$ cat src/rtl/canvas_write_queue_pkg.sv
// Shared drawing-pipeline constants: colour encoding used by the tools and the
// framebuffer clients.
package canvas_write_queue_pkg;

  localparam int COLOR_WIDTH = 4;

  localparam logic [COLOR_WIDTH-1:0] COLOR_NONE  = 4'd0;
  localparam logic [COLOR_WIDTH-1:0] COLOR_RED   = 4'd1;
  localparam logic [COLOR_WIDTH-1:0] COLOR_GREEN = 4'd2;
  localparam logic [COLOR_WIDTH-1:0] COLOR_BLUE  = 4'd3;
  localparam logic [COLOR_WIDTH-1:0] COLOR_WHITE = 4'd4;

endpackage

$ cat src/rtl/canvas_write_queue_pixel_fifo.sv
// Small synchronous FIFO for queued pixel writes; pointers carry an extra MSB
// so that full and empty can be told apart when the indices match.
module pixel_fifo #(
  parameter int DATA_WIDTH = 16,
  parameter int DEPTH      = 8
) (
  input  logic                  clk,
  input  logic                  reset,
  input  logic                  push,
  input  logic                  pop,
  input  logic [DATA_WIDTH-1:0] din,
  output logic [DATA_WIDTH-1:0] dout,
  output logic                  full,
  output logic                  empty
);

  localparam int PW = $clog2(DEPTH);

  logic [PW:0]           wr_ptr;
  logic [PW:0]           rd_ptr;
  logic [DATA_WIDTH-1:0] mem [DEPTH];
  logic                  do_push;
  logic                  do_pop;

  assign empty = (wr_ptr == rd_ptr);
  assign full  = (wr_ptr[PW] != rd_ptr[PW]) && (wr_ptr[PW-1:0] == rd_ptr[PW-1:0]);
  assign dout  = mem[rd_ptr[PW-1:0]];

  // A pop on the same edge frees the slot, so a full queue may still take a push.
  assign do_pop  = pop && !empty;
  assign do_push = push && (!full || do_pop);

  // Pointer and storage update.
  always_ff @(posedge clk or posedge reset) begin
    if (reset) begin
      wr_ptr <= '0;
      rd_ptr <= '0;
      for (int i = 0; i < DEPTH; i++) begin
        mem[i] <= '0;
      end
    end else begin
      if (do_push) begin
        mem[wr_ptr[PW-1:0]] <= din;
        wr_ptr              <= wr_ptr + 1'b1;
      end
      if (do_pop) begin
        rd_ptr <= rd_ptr + 1'b1;
      end
    end
  end

endmodule

$ cat src/rtl/canvas_write_queue.sv
// Filters and deduplicates a tool's per-cycle pixel stream, queues surviving
// pixels and issues one framebuffer write per granted cycle.
module canvas_write_queue
  import canvas_write_queue_pkg::*;
#(
  parameter int WIDTH  = 640,
  parameter int HEIGHT = 480,
  parameter int DEPTH  = 8
) (
  input  logic                              clk,
  input  logic                              reset,
  input  logic [$clog2(WIDTH)-1:0]          in_x,
  input  logic [$clog2(HEIGHT)-1:0]         in_y,
  input  logic [COLOR_WIDTH-1:0]            in_color,
  input  logic                              grant,
  output logic                              wr_en,
  output logic [$clog2(WIDTH*HEIGHT)-1:0]   wr_addr,
  output logic [COLOR_WIDTH-1:0]            wr_color,
  output logic                              overflow
);

  localparam int XW = $clog2(WIDTH);
  localparam int YW = $clog2(HEIGHT);
  localparam int AW = $clog2(WIDTH*HEIGHT);
  localparam int DW = AW + COLOR_WIDTH;

  logic [XW-1:0]          last_x;
  logic [YW-1:0]          last_y;
  logic [COLOR_WIDTH-1:0] last_color;
  logic                   last_valid;

  logic                   in_range;
  logic                   is_dup;
  logic                   accept;
  logic                   push;
  logic                   pop;
  logic                   full;
  logic                   empty;
  logic [AW-1:0]          addr;
  logic [DW-1:0]          fifo_din;
  logic [DW-1:0]          fifo_dout;

  // Candidate filter: blank colour, then off-canvas (tool wrap), then repeat of last accepted.
  always_comb begin
    in_range = (32'(in_x) < WIDTH) && (32'(in_y) < HEIGHT);
    is_dup   = last_valid && (in_x == last_x) && (in_y == last_y) && (in_color == last_color);
    accept   = 1'b0;
    if (in_color == COLOR_NONE) begin
      accept = 1'b0;
    end else if (!in_range) begin
      accept = 1'b0;
    end else if (is_dup) begin
      accept = 1'b0;
    end else begin
      accept = 1'b1;
    end
    pop      = grant && !empty;
    push     = accept && (!full || pop);
    addr     = AW'(32'(in_y) * WIDTH + 32'(in_x));
    fifo_din = {addr, in_color};
  end

  pixel_fifo #(
    .DATA_WIDTH(DW),
    .DEPTH     (DEPTH)
  ) u_fifo (
    .clk  (clk),
    .reset(reset),
    .push (push),
    .pop  (pop),
    .din  (fifo_din),
    .dout (fifo_dout),
    .full (full),
    .empty(empty)
  );

  // Dedupe tracks accepted pixels, including ones later lost to overflow.
  always_ff @(posedge clk or posedge reset) begin
    if (reset) begin
      last_x     <= '0;
      last_y     <= '0;
      last_color <= COLOR_NONE;
      last_valid <= 1'b0;
      overflow   <= 1'b0;
    end else begin
      if (accept) begin
        last_x     <= in_x;
        last_y     <= in_y;
        last_color <= in_color;
        last_valid <= 1'b1;
      end
      if (accept && full && !pop) begin
        overflow <= 1'b1;
      end
    end
  end

  // Output register: head of queue moves here on a granted pop.
  always_ff @(posedge clk or posedge reset) begin
    if (reset) begin
      wr_en    <= 1'b0;
      wr_addr  <= '0;
      wr_color <= COLOR_NONE;
    end else begin
      wr_en <= pop;
      if (pop) begin
        {wr_addr, wr_color} <= fifo_dout;
      end
    end
  end

endmodule

$ cat config.mk
export PLATFORM = asap7
export DESIGN_NAME = canvas_write_queue
export DESIGN_NICKNAME = d
export VERILOG_FILES = /design/src/rtl/canvas_write_queue_pkg.sv /design/src/rtl/canvas_write_queue_pixel_fifo.sv /design/src/rtl/canvas_write_queue.sv
export SDC_FILE = /design/constraint.sdc
export NUM_CORES = 1
export LEC_CHECK = 0
export BUFFER_PORTS_ARGS = -buffer_cell BUFx3_ASAP7_75t_R
export CORE_MARGIN = 2
export CORE_UTILIZATION = 64
export CORNER = BC
export DETAILED_ROUTE_END_ITERATION = 6
export HOLD_SLACK_MARGIN = 3.0
export PLACE_DENSITY = 0.92
export SLEW_MARGIN = 10
export SYNTH_ARGS = -nofsm -noshare
export SYNTH_HDL_FRONTEND = slang
export SYNTH_SLANG_ARGS = --single-unit
export TNS_END_PERCENT = 5
$ cat constraint.sdc
# times in ps, capacitances in fF
create_clock -name clk -period 1340 [get_ports clk]
set_input_delay 0 -clock clk [delete_from_list [all_inputs] [get_ports clk]]
set_output_delay 0 -clock clk [all_outputs]
set_load 1 [all_outputs]
Word-level counts from Yosys, hierarchy flattened
Cells that the tools add are included.

Add/subtract/negate cells: 3. Multipliers: 1. Order comparisons: 5. Equal/unequal tests: 6. Multiplexer cells: 9. Bitwise operators: 2. Reductions and logical operators: 18.

Operator list (number): $bwmux W184 (1); $bmux W23 S3 (1); $demux W23 S3 (1); $mux W23 (3); $add A19 B10 Y19 (1); $logic_and A1 B1 Y1 (12); $mul A9 B3 Y12 const B (1); $eq A10 B10 Y1 (1); $lt A10 B10 Y1 const B (1); $eq A9 B9 Y1 (1); $lt A9 B9 Y1 const B (1); $add A4 B1 Y4 const B (2); $eq A4 B4 Y1 (2); $ge A4 B4 Y1 const B (2); $not A3 Y4 (2); $logic_not A4 Y1 (1); $lt A4 B1 Y1 const B (1); $eq A3 B3 Y1 (1); $logic_not A1 Y1 (3); $mux W1 (3); $logic_or A1 B1 Y1 (2); $ne A1 B1 Y1 (1).

Flip-flop bits (word level): 241. Bits of input ports: 26. Output and inout bits: 25. Logic and storage cells: 62.

Depth between registers and ports, before layout
Gate-level depths: netlist of the first run.

Depth in word-level cells: 9. Depth in mapped cells: 13.

Cells and area by module
From an unflattened synthesis of the first run, not the netlist that was laid out.

Cells, all modules: 1446. Area, all modules: 205.972 um^2.

Modules (own cells, without submodules): pixel_fifo (instances 1, cells each 1111, area an instance 158.106 um^2, seq. area each 72.783 um^2); canvas_write_queue (instances 1, cells each 335, area an instance 47.866 um^2, seq. area each 18.575 um^2).

Least setup slack after synthesis of the first run
OpenSTA, ideal clock, no wires.

Path type: input port to flip-flop. Start: input port in_y[4]. End: register u_fifo.mem[113] (netlist bit). Data arrival time: 302.8 ps. Required time: 1325.3 ps. Path slack: 1022.5 ps. Stages on the path: 13. Buffers on the path: 2. Cells stage by stage: BUFx4f > BUFx2 > XOR2x2 > FAx1 > INVx1 > AO32x1 > AO22x1 > XNOR2x2 > AND4x1 > AND2x2 > FAx1 > INVx1 > OA21x2.

Word-level cells in the longest chain between the ends: 8.

Ends and longest elaborated chain: from (decl) (RTL line canvas_write_queue.sv:13) `input logic [$clog2(HEIGHT)-1:0] in_y,`; parallel branches: the longest is 8 deep, another holds $add A19 B10 Y19; to (signal, indexed assignment) (RTL line canvas_write_queue_pixel_fifo.sv:43) `mem[wr_ptr[PW-1:0]] <= din;`; to (decl) (RTL line canvas_write_queue_pixel_fifo.sv:21) `logic [DATA_WIDTH-1:0] mem [DEPTH];`.

Several ways; the timed one is not identified. A chain may end at the register's enable or synchronous reset.

Worst setup path after layout of the first run
Start: register last_x[9]. End: register u_fifo.mem[29] (netlist bit).

Word-level cells in the longest chain between the ends: 9.

Ends and longest elaborated chain: from (decl) (RTL line canvas_write_queue.sv:27) `logic [XW-1:0] last_x;`; from (signal assigned) (RTL line canvas_write_queue.sv:87) `last_x <= in_x;`; $eq A10 B10 Y1 (RTL line canvas_write_queue.sv:46) `is_dup = last_valid && (in_x == last_x) && (in_y == last_y) && (in_color == last_color);`; $logic_and A1 B1 Y1 (3 in series) (RTL line canvas_write_queue.sv:46); $mux W1 (RTL line canvas_write_queue.sv:52) `end else if (is_dup) begin`; $mux W1 (RTL line canvas_write_queue.sv:50) `end else if (!in_range) begin`; $mux W1 (RTL line canvas_write_queue.sv:48) `if (in_color == COLOR_NONE) begin`; $logic_and A1 B1 Y1 (RTL line canvas_write_queue.sv:58) `push = accept && (!full || pop);`; $logic_and A1 B1 Y1 (RTL line canvas_write_queue_pixel_fifo.sv:31) `assign do_push = push && (!full || do_pop);`.

Every way passes these cells.

==> results of run 1 <==
[power breakdown]
group | switching [mW] | total, mW | leakage, nW | internal [mW]
Combinational | 0.345 | 0.756 | 76.5 | 0.412
Sequential | 0.0767 | 0.534 | 29.4 | 0.458
Clock | 0.0940 | 0.202 | 4.95 | 0.108
[layout make-up]
| cell class | instances | area share |
|---|---|---|
| Tap cell | 128 | 0.01679 |
| Inverter | 142 | 0.02807 |
| Timing Repair Buffer | 195 | 0.06848 |
| Clock inverter | 2 | 0.0007215 |
| Clock buffer | 39 | 0.02604 |
| Tie cell | 241 | 0.04742 |
| Multi-Input combinational cell | 876 | 0.4015 |
| Sequential cell | 241 | 0.4110 |
[final timing paths]
check                                      start                          end  cells past startpoint
max                        last_x[9]$_DFFE_PP0P_   u_fifo.mem[29]$_DFFE_PP0P_                      7
min                                      in_x[9]        last_x[9]$_DFFE_PP0P_                      7
max reg2reg                last_x[9]$_DFFE_PP0P_   u_fifo.mem[29]$_DFFE_PP0P_                      7
min reg2reg                 overflow$_DFFE_PP0P_         overflow$_DFFE_PP0P_                      1
max in group asynchronous                  reset  u_fifo.mem[148]$_DFFE_PP0P_                      8
min in group asynchronous                  reset      wr_addr[14]$_DFFE_PP0P_                      8
[critical path, stage by stage (launching register included)]
cell         delay [ps]
DFFASRHQNx1          46
XNOR2x2              27
OR5x1                32
OR4x1                31
OA31x2               54
BUFx3                69
NAND2x2              95
OA21x2               34
[stage by stage]
| stage | cells | setup WS [ps] | cell area (sq um) | hold WS [ps] |
|---|---|---|---|---|
| global placement | 1685 | 917.6 | 206.3 | 20.87 |
| floorplan | 1614 | 881.9 | 207.1 | 4.884 |
| CTS | 1863 | 910.7 | 222.2 | 4.035 |
| detailed placement | 1685 | 914.8 | 206.3 | 20.90 |
| global route | 1864 | 879.8 | 222.3 | 3.861 |
| finish | 1864 | 882.2 | 222.3 | 6.282 |
[metal layers]
metal | wire length (microns) | up-vias
M6 | 2 | 0
M1 | - | 5017
M4 | 681 | 111
M7 | 0 | -
M5 | 93 | 2
M3 | 2268 | 1369
M2 | 1268 | 7865
[sequential cells by signal, indices dropped and copies added, names as in the netlist, 4 cells and up]
name and flops:
last_color 4, last_x 10, last_y 9, u_fifo.mem 184, u_fifo.rd_ptr 4, u_fifo.wr_ptr 4
wr_addr 19, wr_color 4
[cell usage after synthesis, types with 5 or more instances]
cell type | n | area [sq um]
OA211x2 | 98 | 11.43
INVx1 | 142 | 6.211
AND4x1 | 6 | 0.6124
AOI21x1 | 16 | 1.866
AO21x1 | 134 | 11.72
BUFx2 | 80 | 5.832
AO22x1 | 5 | 0.6561
OR4x1 | 8 | 0.8165
DFFASRHQNx1 | 241 | 91.36
NOR2x1 | 21 | 1.837
XOR2x2 | 13 | 2.085
OR3x1 | 46 | 4.024
BUFx3 | 20 | 1.750
XNOR2x2 | 32 | 5.132
NAND2x2 | 8 | 1.166
NAND2x1 | 202 | 17.67
BUFx6f | 8 | 1.166
AND2x2 | 41 | 3.587
OA21x2 | 184 | 18.78
AND3x1 | 21 | 1.837
OAI21x1 | 8 | 0.9331
[cell families (layout without fill, tap and decap cells)]
logic type      after synthesis  in the layout  share of synthesized area
other cells                   1            241                  0.0002225
flops                       241            241                     0.4647
buf+inv                     256            378                    0.08113
xor+xnor                     49             49                    0.04027
fa+ha+maj                     6              6                   0.005488
simple gates                362            362                     0.1660
compound gates              459            459                     0.2421
==> results_dict.tcl, run 1 <==
set metrics [dict create \
    grt_overflow 0 \
    cp.arrival_ps 518 \
    synth.distinct_cells 40 \
    ys_seq_area_frac 0.4647 \
    ys_warn_count 1 \
    avgSynthCellArea_sq_um 0.1431 \
    io_buffers 50 \
    powerDensity_nw_per_um2 6716 \
    fmax_mhz 2184 \
    use_m4 0.02718 \
    layout-drive-gt1-share 0.3583 \
    crit_path_start_kind "flip-flop" \
    htree_levels 1 \
    dieArea_sq_um 463.4 \
    rsz0062_at_grt "no" \
    die_w_microns 21.53 \
    grt_util_m3 0.2393 \
    ios 51 \
    ff_latch_area_sq_um 91.36 \
    cts_buffer_depth 3 \
    crit_required_ps 1400 \
    wl_per_cell_microns 2.315 \
    synthCells 1374 \
    cts_root_buf "BUFx4" \
    avgViaCountPerCell 7.706 \
    gr-usage-all-layers 0.1099 \
    async_flop_share 1.000 \
    ff2ff_setup_slack_ps 882 \
    dp_hpwl_microns 2547 \
    tns_ps 0 \
    clock_sinks 241 \
    grt-busiest-layer "M2" \
    fin_crit_ps 457.8 \
    antenna_left 0 \
    nNetsFinal 1755 \
    final_cell_mix "DFFASRHQNx1 (241), TIEHIx1 (241), NAND2x1 (202)" \
    die_h_microns 21.53 \
    synth_flop_cell "DFFASRHQNx1" \
    hold_buffers 137 \
    multi_input_area_sq_um 89.24 \
    initial_core_util 0.6523 \
    drtIter0Drc 478 \
    cts_resized 0 \
    final_util 0.7375 \
    wirelength_microns 4315 \
    endpoint_kind "flip-flop" \
    clk_latency_ps 75 \
    grt_pass1_wl_microns 6676 \
    relSlewSlack -0.1054 \
    grt_max_degree 119 \
    violations "max-slew violations" \
    firstDrtPassIters 4 \
    rows 64 \
    leakagePower_nw 110.8 \
    cap_viol_max_count 0 \
    route.detailed.drc 0 \
    hold_path_class "primary input to flip-flop" \
    yosys_register_bits 241 \
    slew_violations 39 \
    syn_to_final_growth_pct 13.07 \
    critPathKind "flip-flop to flip-flop" \
    place.gp.congestion 0.5569 \
    use_m2 0.2495 \
    netlist_area_sq_um 196.6 \
    cts_setup_buffers 0 \
    p_total_mw 1.493 \
    tritoncts "built" \
    finalSetupViolCount 0 \
    vias 14364 \
    fill_cells 1403 \
    cts_buffers 28 \
    diodes 0 \
    grt_pass1_vias 12653 \
    outcome "finished, violations left" \
    tightest_slew_ps 353.7 \
    core_sq_um 301.4 \
    path_clk_slew_ps 12 \
    report.final.hold_viol_count 0 \
    peakVddDrop_v 0.001835 \
    crit_fanout 63 \
    skew_ps 6.153 \
    fin_crit_sh 0.3416 \
]
No activity file was read; power rests on OpenSTA's default activity.
==> run 2: changes to the inputs <==
- ABC_AREA: not set -> 1
- CORE_UTILIZATION: 64 -> 63
- PLACE_DENSITY: 0.92 -> 0.91
- clock period: 1340 -> 460 ps (I/O delays scaled with it)
==> run 2 against run 1 <==
  * Register-to-register slack got worse by 770 ps
  * Sequential power rose to 2.7 times the previous value
  * Clock skew rose by 0.73 ps
  * Worst setup slack got worse by 770 ps
  * Power rose to 2.8 times the previous value
  * Wire length rose by 7.9%
  * Sequential cell count did not move
  * First-iteration DRC count rose by 14%
  * Final area rose by 3.9%
  * Synthesized cell count rose by 4.9%
  * Critical path depth rose by 8
  * The flow now finishes without violations
  * Global-route usage rose by 0.57 points
==> results_dict.tcl, run 2 <==
set metrics [dict create \
    path_cells "NAND2x1, OAI21x1, NOR2x1, NAND2x1, NOR2x1, NAND2x1, OAI21x1, NOR2x2, NAND2x2, NOR2x1, BUFx3, NAND2x1, BUFx2, NAND2x1, BUFx2" \
    die_h_microns 21.87 \
    r2r_cells 15 \
    finalSetupViolCount 0 \
    cp.arrival_ps 419 \
    ys_seq_area_frac 0.4543 \
    synth-compound-area-share 0.2009 \
    drtIter0Drc 547 \
    cts_setup_buffers 0 \
    p_total_mw 4.177 \
    core_sq_um 311.8 \
    synth_most_common_cell "NAND2x1" \
    grt_overflow 0 \
    slowest_delay_ps 51 \
    path_clk_slew_ps 12 \
    cp_slowest_cell "DFFASRHQNx1" \
    regMostFlops "u_fifo.mem" \
    tns_ps 0 \
    dieArea_sq_um 478.1 \
    grt_max_degree 73 \
    peakVddDrop_v 0.005964 \
    grt_pass1_vias 13473 \
    timing.final.ws_setup_ps 110.5 \
    crit_fanout 15 \
    skew_ps 6.887 \
    htree_levels 1 \
    final_common_cell "NAND2x1" \
    vias 14557 \
    cap_viol_max_count 0 \
    antenna_left 0 \
    top_regs "u_fifo.mem: 184 flops, wr_addr: 19 flops, last_x: 10 flops" \
    synthCells 1442 \
    crit_path_start_kind "flip-flop" \
    synth.distinct_cells 30 \
    tightest_slew_ps 206.9 \
    crit_start "last_x[6]$_DFFE_PP0P_" \
    nNetsFinal 1852 \
    leakagePower_nw 106.6 \
    synth_flop_cell "DFFASRHQNx1" \
    async_flop_share 1.000 \
    yosys.area_share.simple 0.2197 \
    ios 51 \
    wl_per_cell_microns 2.362 \
    powerDensity_nw_per_um2 18080 \
    route.detailed.drc 0 \
    outcome "finished, final reports clean" \
    layout-drive-gt1-share 0.2156 \
    wirelength_microns 4656 \
    place.gp.congestion 0.5866 \
    rows 65 \
    report.final.hold_viol_count 0 \
    cts_buffers 28 \
    diodes 0 \
    die_w_microns 21.87 \
    synth_comb_area_leader "simple AND/OR/NAND/NOR gates" \
    cp_num_cells 15 \
    largest_reg_flops 184 \
    clk_latency_ps 76 \
    rsz0062_at_grt "no" \
    cts_root_buf "BUFx4" \
    critPathKind "flip-flop to flip-flop" \
    synth.top_cells.by_count "NAND2x1 (313), DFFASRHQNx1 (241), INVx1 (209), AO21x1 (130), NOR2x1 (120)" \
    setup.worst_path.end "u_fifo.mem[142]$_DFFE_PP0P_" \
    wl_m2_microns 1300 \
    synthXorXnorAreaFrac 0.03429 \
    fmax_mhz 2862 \
    cp_top_family "simple AND/OR/NAND/NOR gates" \
    path_buf_inv 3 \
    post-place-ws_ps 116.7 \
    r2r-start "last_x[6]$_DFFE_PP0P_" \
    initial_core_util 0.6450 \
    fin_crit_sh 0.7597 \
    synthAdderAreaFrac 0.004060 \
    fin_crit_ps 349.5 \
    ys_warn_count 1 \
    m3_length_microns 2434 \
    dp_hpwl_microns 2811 \
    avgViaCountPerCell 7.386 \
    io_buffers 50 \
    clock_sinks 241 \
    hold_path_class "primary input to asynchronous set/reset pin" \
    syn_to_final_growth_pct 14.84 \
    cp_common_cell "NAND2x1" \
    r2r-end "u_fifo.mem[142]$_DFFE_PP0P_" \
    tritoncts "built" \
    netlist.area_leader.share 0.4543 \
    final_cell_mix "NAND2x1 (313), DFFASRHQNx1 (241), TIEHIx1 (241)" \
    crit_required_ps 529 \
    cts_buffer_depth 3 \
    ff2ff_setup_slack_ps 111 \
    yosys_register_bits 241 \
    firstDrtPassIters 4 \
    endpoint_kind "flip-flop" \
    relSlewSlack 0.3533 \
    slew_violations 0 \
    grt_pass1_wl_microns 7227 \
    netlist_area_sq_um 201.1 \
    synth_area_leader_cell "DFFASRHQNx1" \
    m4WireLength_microns 792 \
    synth.area.top_cells "DFFASRHQNx1 (45%), NAND2x1 (14%), AO21x1 (5.7%)" \
    avgSynthCellArea_sq_um 0.1395 \
    gr-usage-all-layers 0.1156 \
]
run 2: changes by cell type after synthesis, sizes merged, moves of 44 or more:
cell,delta
NAND2,+105
AO221,+44
OR3,-46
OA211,-98
INV,+71
OA21,-130
NOR2,+100
run 2: repair_timing:
item                      in CTS  in global routing
hold buffers                 129                  0
hold endpoints to repair     232                  0
resized for setup              0                  0
run 2: worst reg2reg max path: cells and delay by family, from the launching register on:
family | cells | stage delay [ps]
flip-flops | 1 | 51
buffers and inverters | 3 | 71
AND/OR/NAND/NOR | 10 | 184
AO/OA/AOI/OAI | 2 | 39
run 2: layout make-up:
class	instances	area, sq um
Tie cell	241	10.54
Fill cell	1325	80.85
Tap cell	130	3.791
Sequential cell	241	91.36
Inverter	213	9.419
Timing Repair Buffer	205	16.23
Multi-Input combinational cell	892	92.31
Clock inverter	1	0.07290
Clock buffer	48	7.232
run 2: routing by layer:
layer,vias to the layer above,GRT usage,part of all wire
M7,-,0,0.00043
M6,2,0,0.0011
M5,8,0.02125,0.026
M4,136,0.02492,0.17
M3,1438,0.2553,0.52
M2,7904,0.2587,0.28
M1,5069,-,-
run 2: how the worst min path moves through the flow:
stage          cells past startpoint                          to     from
2_1_floorplan                      1       last_x[8]$_DFFE_PP0P_  in_x[8]
3_5_place_dp                       2       last_x[8]$_DFFE_PP0P_  in_x[8]
6_report                           8  u_fifo.mem[31]$_DFFE_PP0P_    reset
3_3_place_gp                       2       last_x[8]$_DFFE_PP0P_  in_x[8]
4_1_cts                            7  u_fifo.mem[98]$_DFFE_PP0P_  in_x[2]
5_1_grt                            6  u_fifo.mem[50]$_DFFE_PP0P_  in_x[0]
run 2: power by group:
part           total [mW]  switching (mW)  leakage [nW]  internal, mW
registers            1.45           0.198          27.7          1.26
clock network       0.676           0.281          6.16         0.395
logic                2.05            1.14          72.8         0.906
total                4.18            1.62           107          2.56
run 2: through the flow:
stage               std cells  hold WS (ps)  area [sq um]  utilization
floorplan                1682         2.921         211.6            -
global placement         1793         22.43         214.2       0.6871
detailed placement       1793         22.00         214.2       0.6871
CTS                      1971         3.192         230.9       0.7407
global route             1971         3.367         230.9       0.7407
finish                   1971         1.949         230.9       0.7407
run 2: logic make-up (layout without fill, tap and decap cells):
logic type | after synthesis | in the layout
compound gates | 365 | 365
xor+xnor | 43 | 43
fa+ha+maj | 4 | 4
buf+inv | 308 | 467
flops | 241 | 241
other cells | 1 | 241
simple gates | 480 | 480
==> run 3: changes to the inputs <==
- CORE_UTILIZATION: 63 -> 57
- PLACE_DENSITY: 0.91 -> 0.87
- clock period: 460 -> 300 ps (I/O delays scaled with it)
==> run 3 against run 2 <==
  * Clock-buffer cell count unchanged
  * Clock power increased by 52%
  * Worst hold slack improved by 3.6 ps
  * Power increased by 54%
  * Final cell count increased by 2.1%
  * Core utilization decreased by 5.5 points
  * Final area increased by 1.8%
  * Sequential cell count unchanged
  * Register-to-register slack got worse by 110 ps
==> results_dict.tcl, run 3 (synthesis gave the netlist of run 2 again) <==
set metrics [dict create \
    grt_overflow 0 \
    fin_crit_ps 297.1 \
    r2r_cells 15 \
    grt_pass1_vias 13107 \
    crit_required_ps 370 \
    final_util 0.6852 \
    whs_path_depth 7 \
    endpoint_kind "flip-flop" \
    clk_latency_ps 77 \
    rows 68 \
    relSlewSlack 0.2799 \
    wirelength_microns 4484 \
    die_h_microns 22.78 \
    top_regs "u_fifo.mem: 184 flops, wr_addr: 19 flops, last_x: 10 flops" \
    drtIter0Drc 341 \
    core_sq_um 343.0 \
    wl_per_cell_microns 2.228 \
    path_clk_slew_ps 14 \
    grt_max_degree 87 \
    r2r-end "u_fifo.mem[143]$_DFFE_PP0P_" \
    syn_to_final_growth_pct 16.89 \
    antenna_left 0 \
    finalSetupViolCount 0 \
    ios 51 \
    fin_crit_sh 0.9904 \
    die_w_microns 22.78 \
    place_inst 1826 \
    leakagePower_nw 110.9 \
    peakVddDrop_v 0.009138 \
    clock_sinks 241 \
    crit_fanout 10 \
    tightest_slew_ps 230.4 \
    route.detailed.drc 0 \
    cp.arrival_ps 367 \
    final_common_cell "NAND2x1" \
    grt_pass1_wl_microns 7003 \
    place.gp.congestion 0.5947 \
    p_total_mw 6.452 \
    outcome "finished, final reports clean" \
    gr-usage-all-layers 0.1043 \
    largest_reg_flops 184 \
    cts_buffers 27 \
    dp_hpwl_microns 2877 \
    stdcell_count 2013 \
    avgViaCountPerCell 7.127 \
    crit_start "last_x[6]$_DFFE_PP0P_" \
    hold_path_class "primary input to flip-flop" \
    nNetsFinal 1887 \
    tritoncts "built" \
    final_cell_mix "NAND2x1 (312), DFFASRHQNx1 (241), TIEHIx1 (241)" \
    finalInstanceArea_sq_um 235.1 \
    crit_path_start_kind "flip-flop" \
    tns_ps 0 \
    timing.final.ws_setup_ps 2.879 \
    initial_core_util 0.5862 \
    report.final.hold_viol_count 0 \
    slew_violations 0 \
    layout-drive-gt1-share 0.2318 \
    placed_area_sq_um 217.5 \
    r2r-start "last_x[6]$_DFFE_PP0P_" \
    diodes 0 \
    post-place-ws_ps 0.1365 \
    skew_ps 8.595 \
    dieArea_sq_um 519.1 \
    min_from "in_y[7]" \
    firstDrtPassIters 4 \
    regMostFlops "u_fifo.mem" \
    powerDensity_nw_per_um2 27450 \
    cts_root_buf "BUFx4" \
    fmax_mhz 3366 \
    ff2ff_setup_slack_ps 3 \
    htree_levels 1 \
    cap_viol_max_count 0 \
    rsz0062_at_grt "yes" \
    io_buffers 50 \
    vias 14346 \
    hold-worst-slack_ps 5.525 \
    min_to "last_y[7]$_DFFE_PP0P_" \
    critPathKind "flip-flop to flip-flop" \
    cts_buffer_depth 3 \
]
## run 3: layer usage
layer  vias to the layer above  routed length [microns]  global-route usage
M7                           -                        0                   0
M6                           0                        0                   0
M5                           0                       89             0.01209
M4                         103                      679             0.02158
M3                        1224                     2354              0.2290
M2                        7879                     1360              0.2416
M1                        5140                        -                   -
## run 3: power by group
part	leakage [nW]	internal, mW	total, mW	switching [mW]
registers	27.7	1.92	2.22	0.297
logic	77.0	1.42	3.20	1.77
clock network	6.16	0.605	1.03	0.428
## run 3: how the worst max path moves through the flow
stage | endpoint | slack (ps) | depth (start not counted)
floorplan | u_fifo.mem[67]$_DFFE_PP0P_ | -26 | 14
global placement | u_fifo.mem[90]$_DFFE_PP0P_ | 5 | 16
detailed placement | u_fifo.mem[67]$_DFFE_PP0P_ | 0.1 | 14
CTS | u_fifo.mem[167]$_DFFE_PP0P_ | 4 | 15
global route | u_fifo.mem[143]$_DFFE_PP0P_ | -2 | 15
finish | u_fifo.mem[143]$_DFFE_PP0P_ | 3 | 15
## run 3: layout make-up
type                    instances  area [sq um]
clock buffers                  48         7.232
clock inverters                 1       0.07290
flip-flops and latches        241         91.36
well taps                     136         3.966
repair buffers                241         20.02
fillers                      1598         108.0
tie cells                     241         10.54
multi-input cells             892         92.42
inverters                     213         9.448
## run 3: what timing repair did
action	4_1_cts	5_1_grt
hold endpoints to repair	420	14
resized for setup	0	2
endpoints found under the setup margin	0	8
hold buffers	130	3
setup buffers	0	5
## run 3: critical path: stages, from the launching register on
cell         delay [ps]
DFFASRHQNx1          53
NAND2x1              19
OAI21x1              12
NOR2x1               10
NAND2x1               8
NOR2x1               10
NAND2x1              10
OAI21x1              18
NOR2x2               26
NAND2x2              27
NOR2x1               15
BUFx3                24
NAND2x1              12
BUFx2                15
NAND2x1               5
BUFx2                13
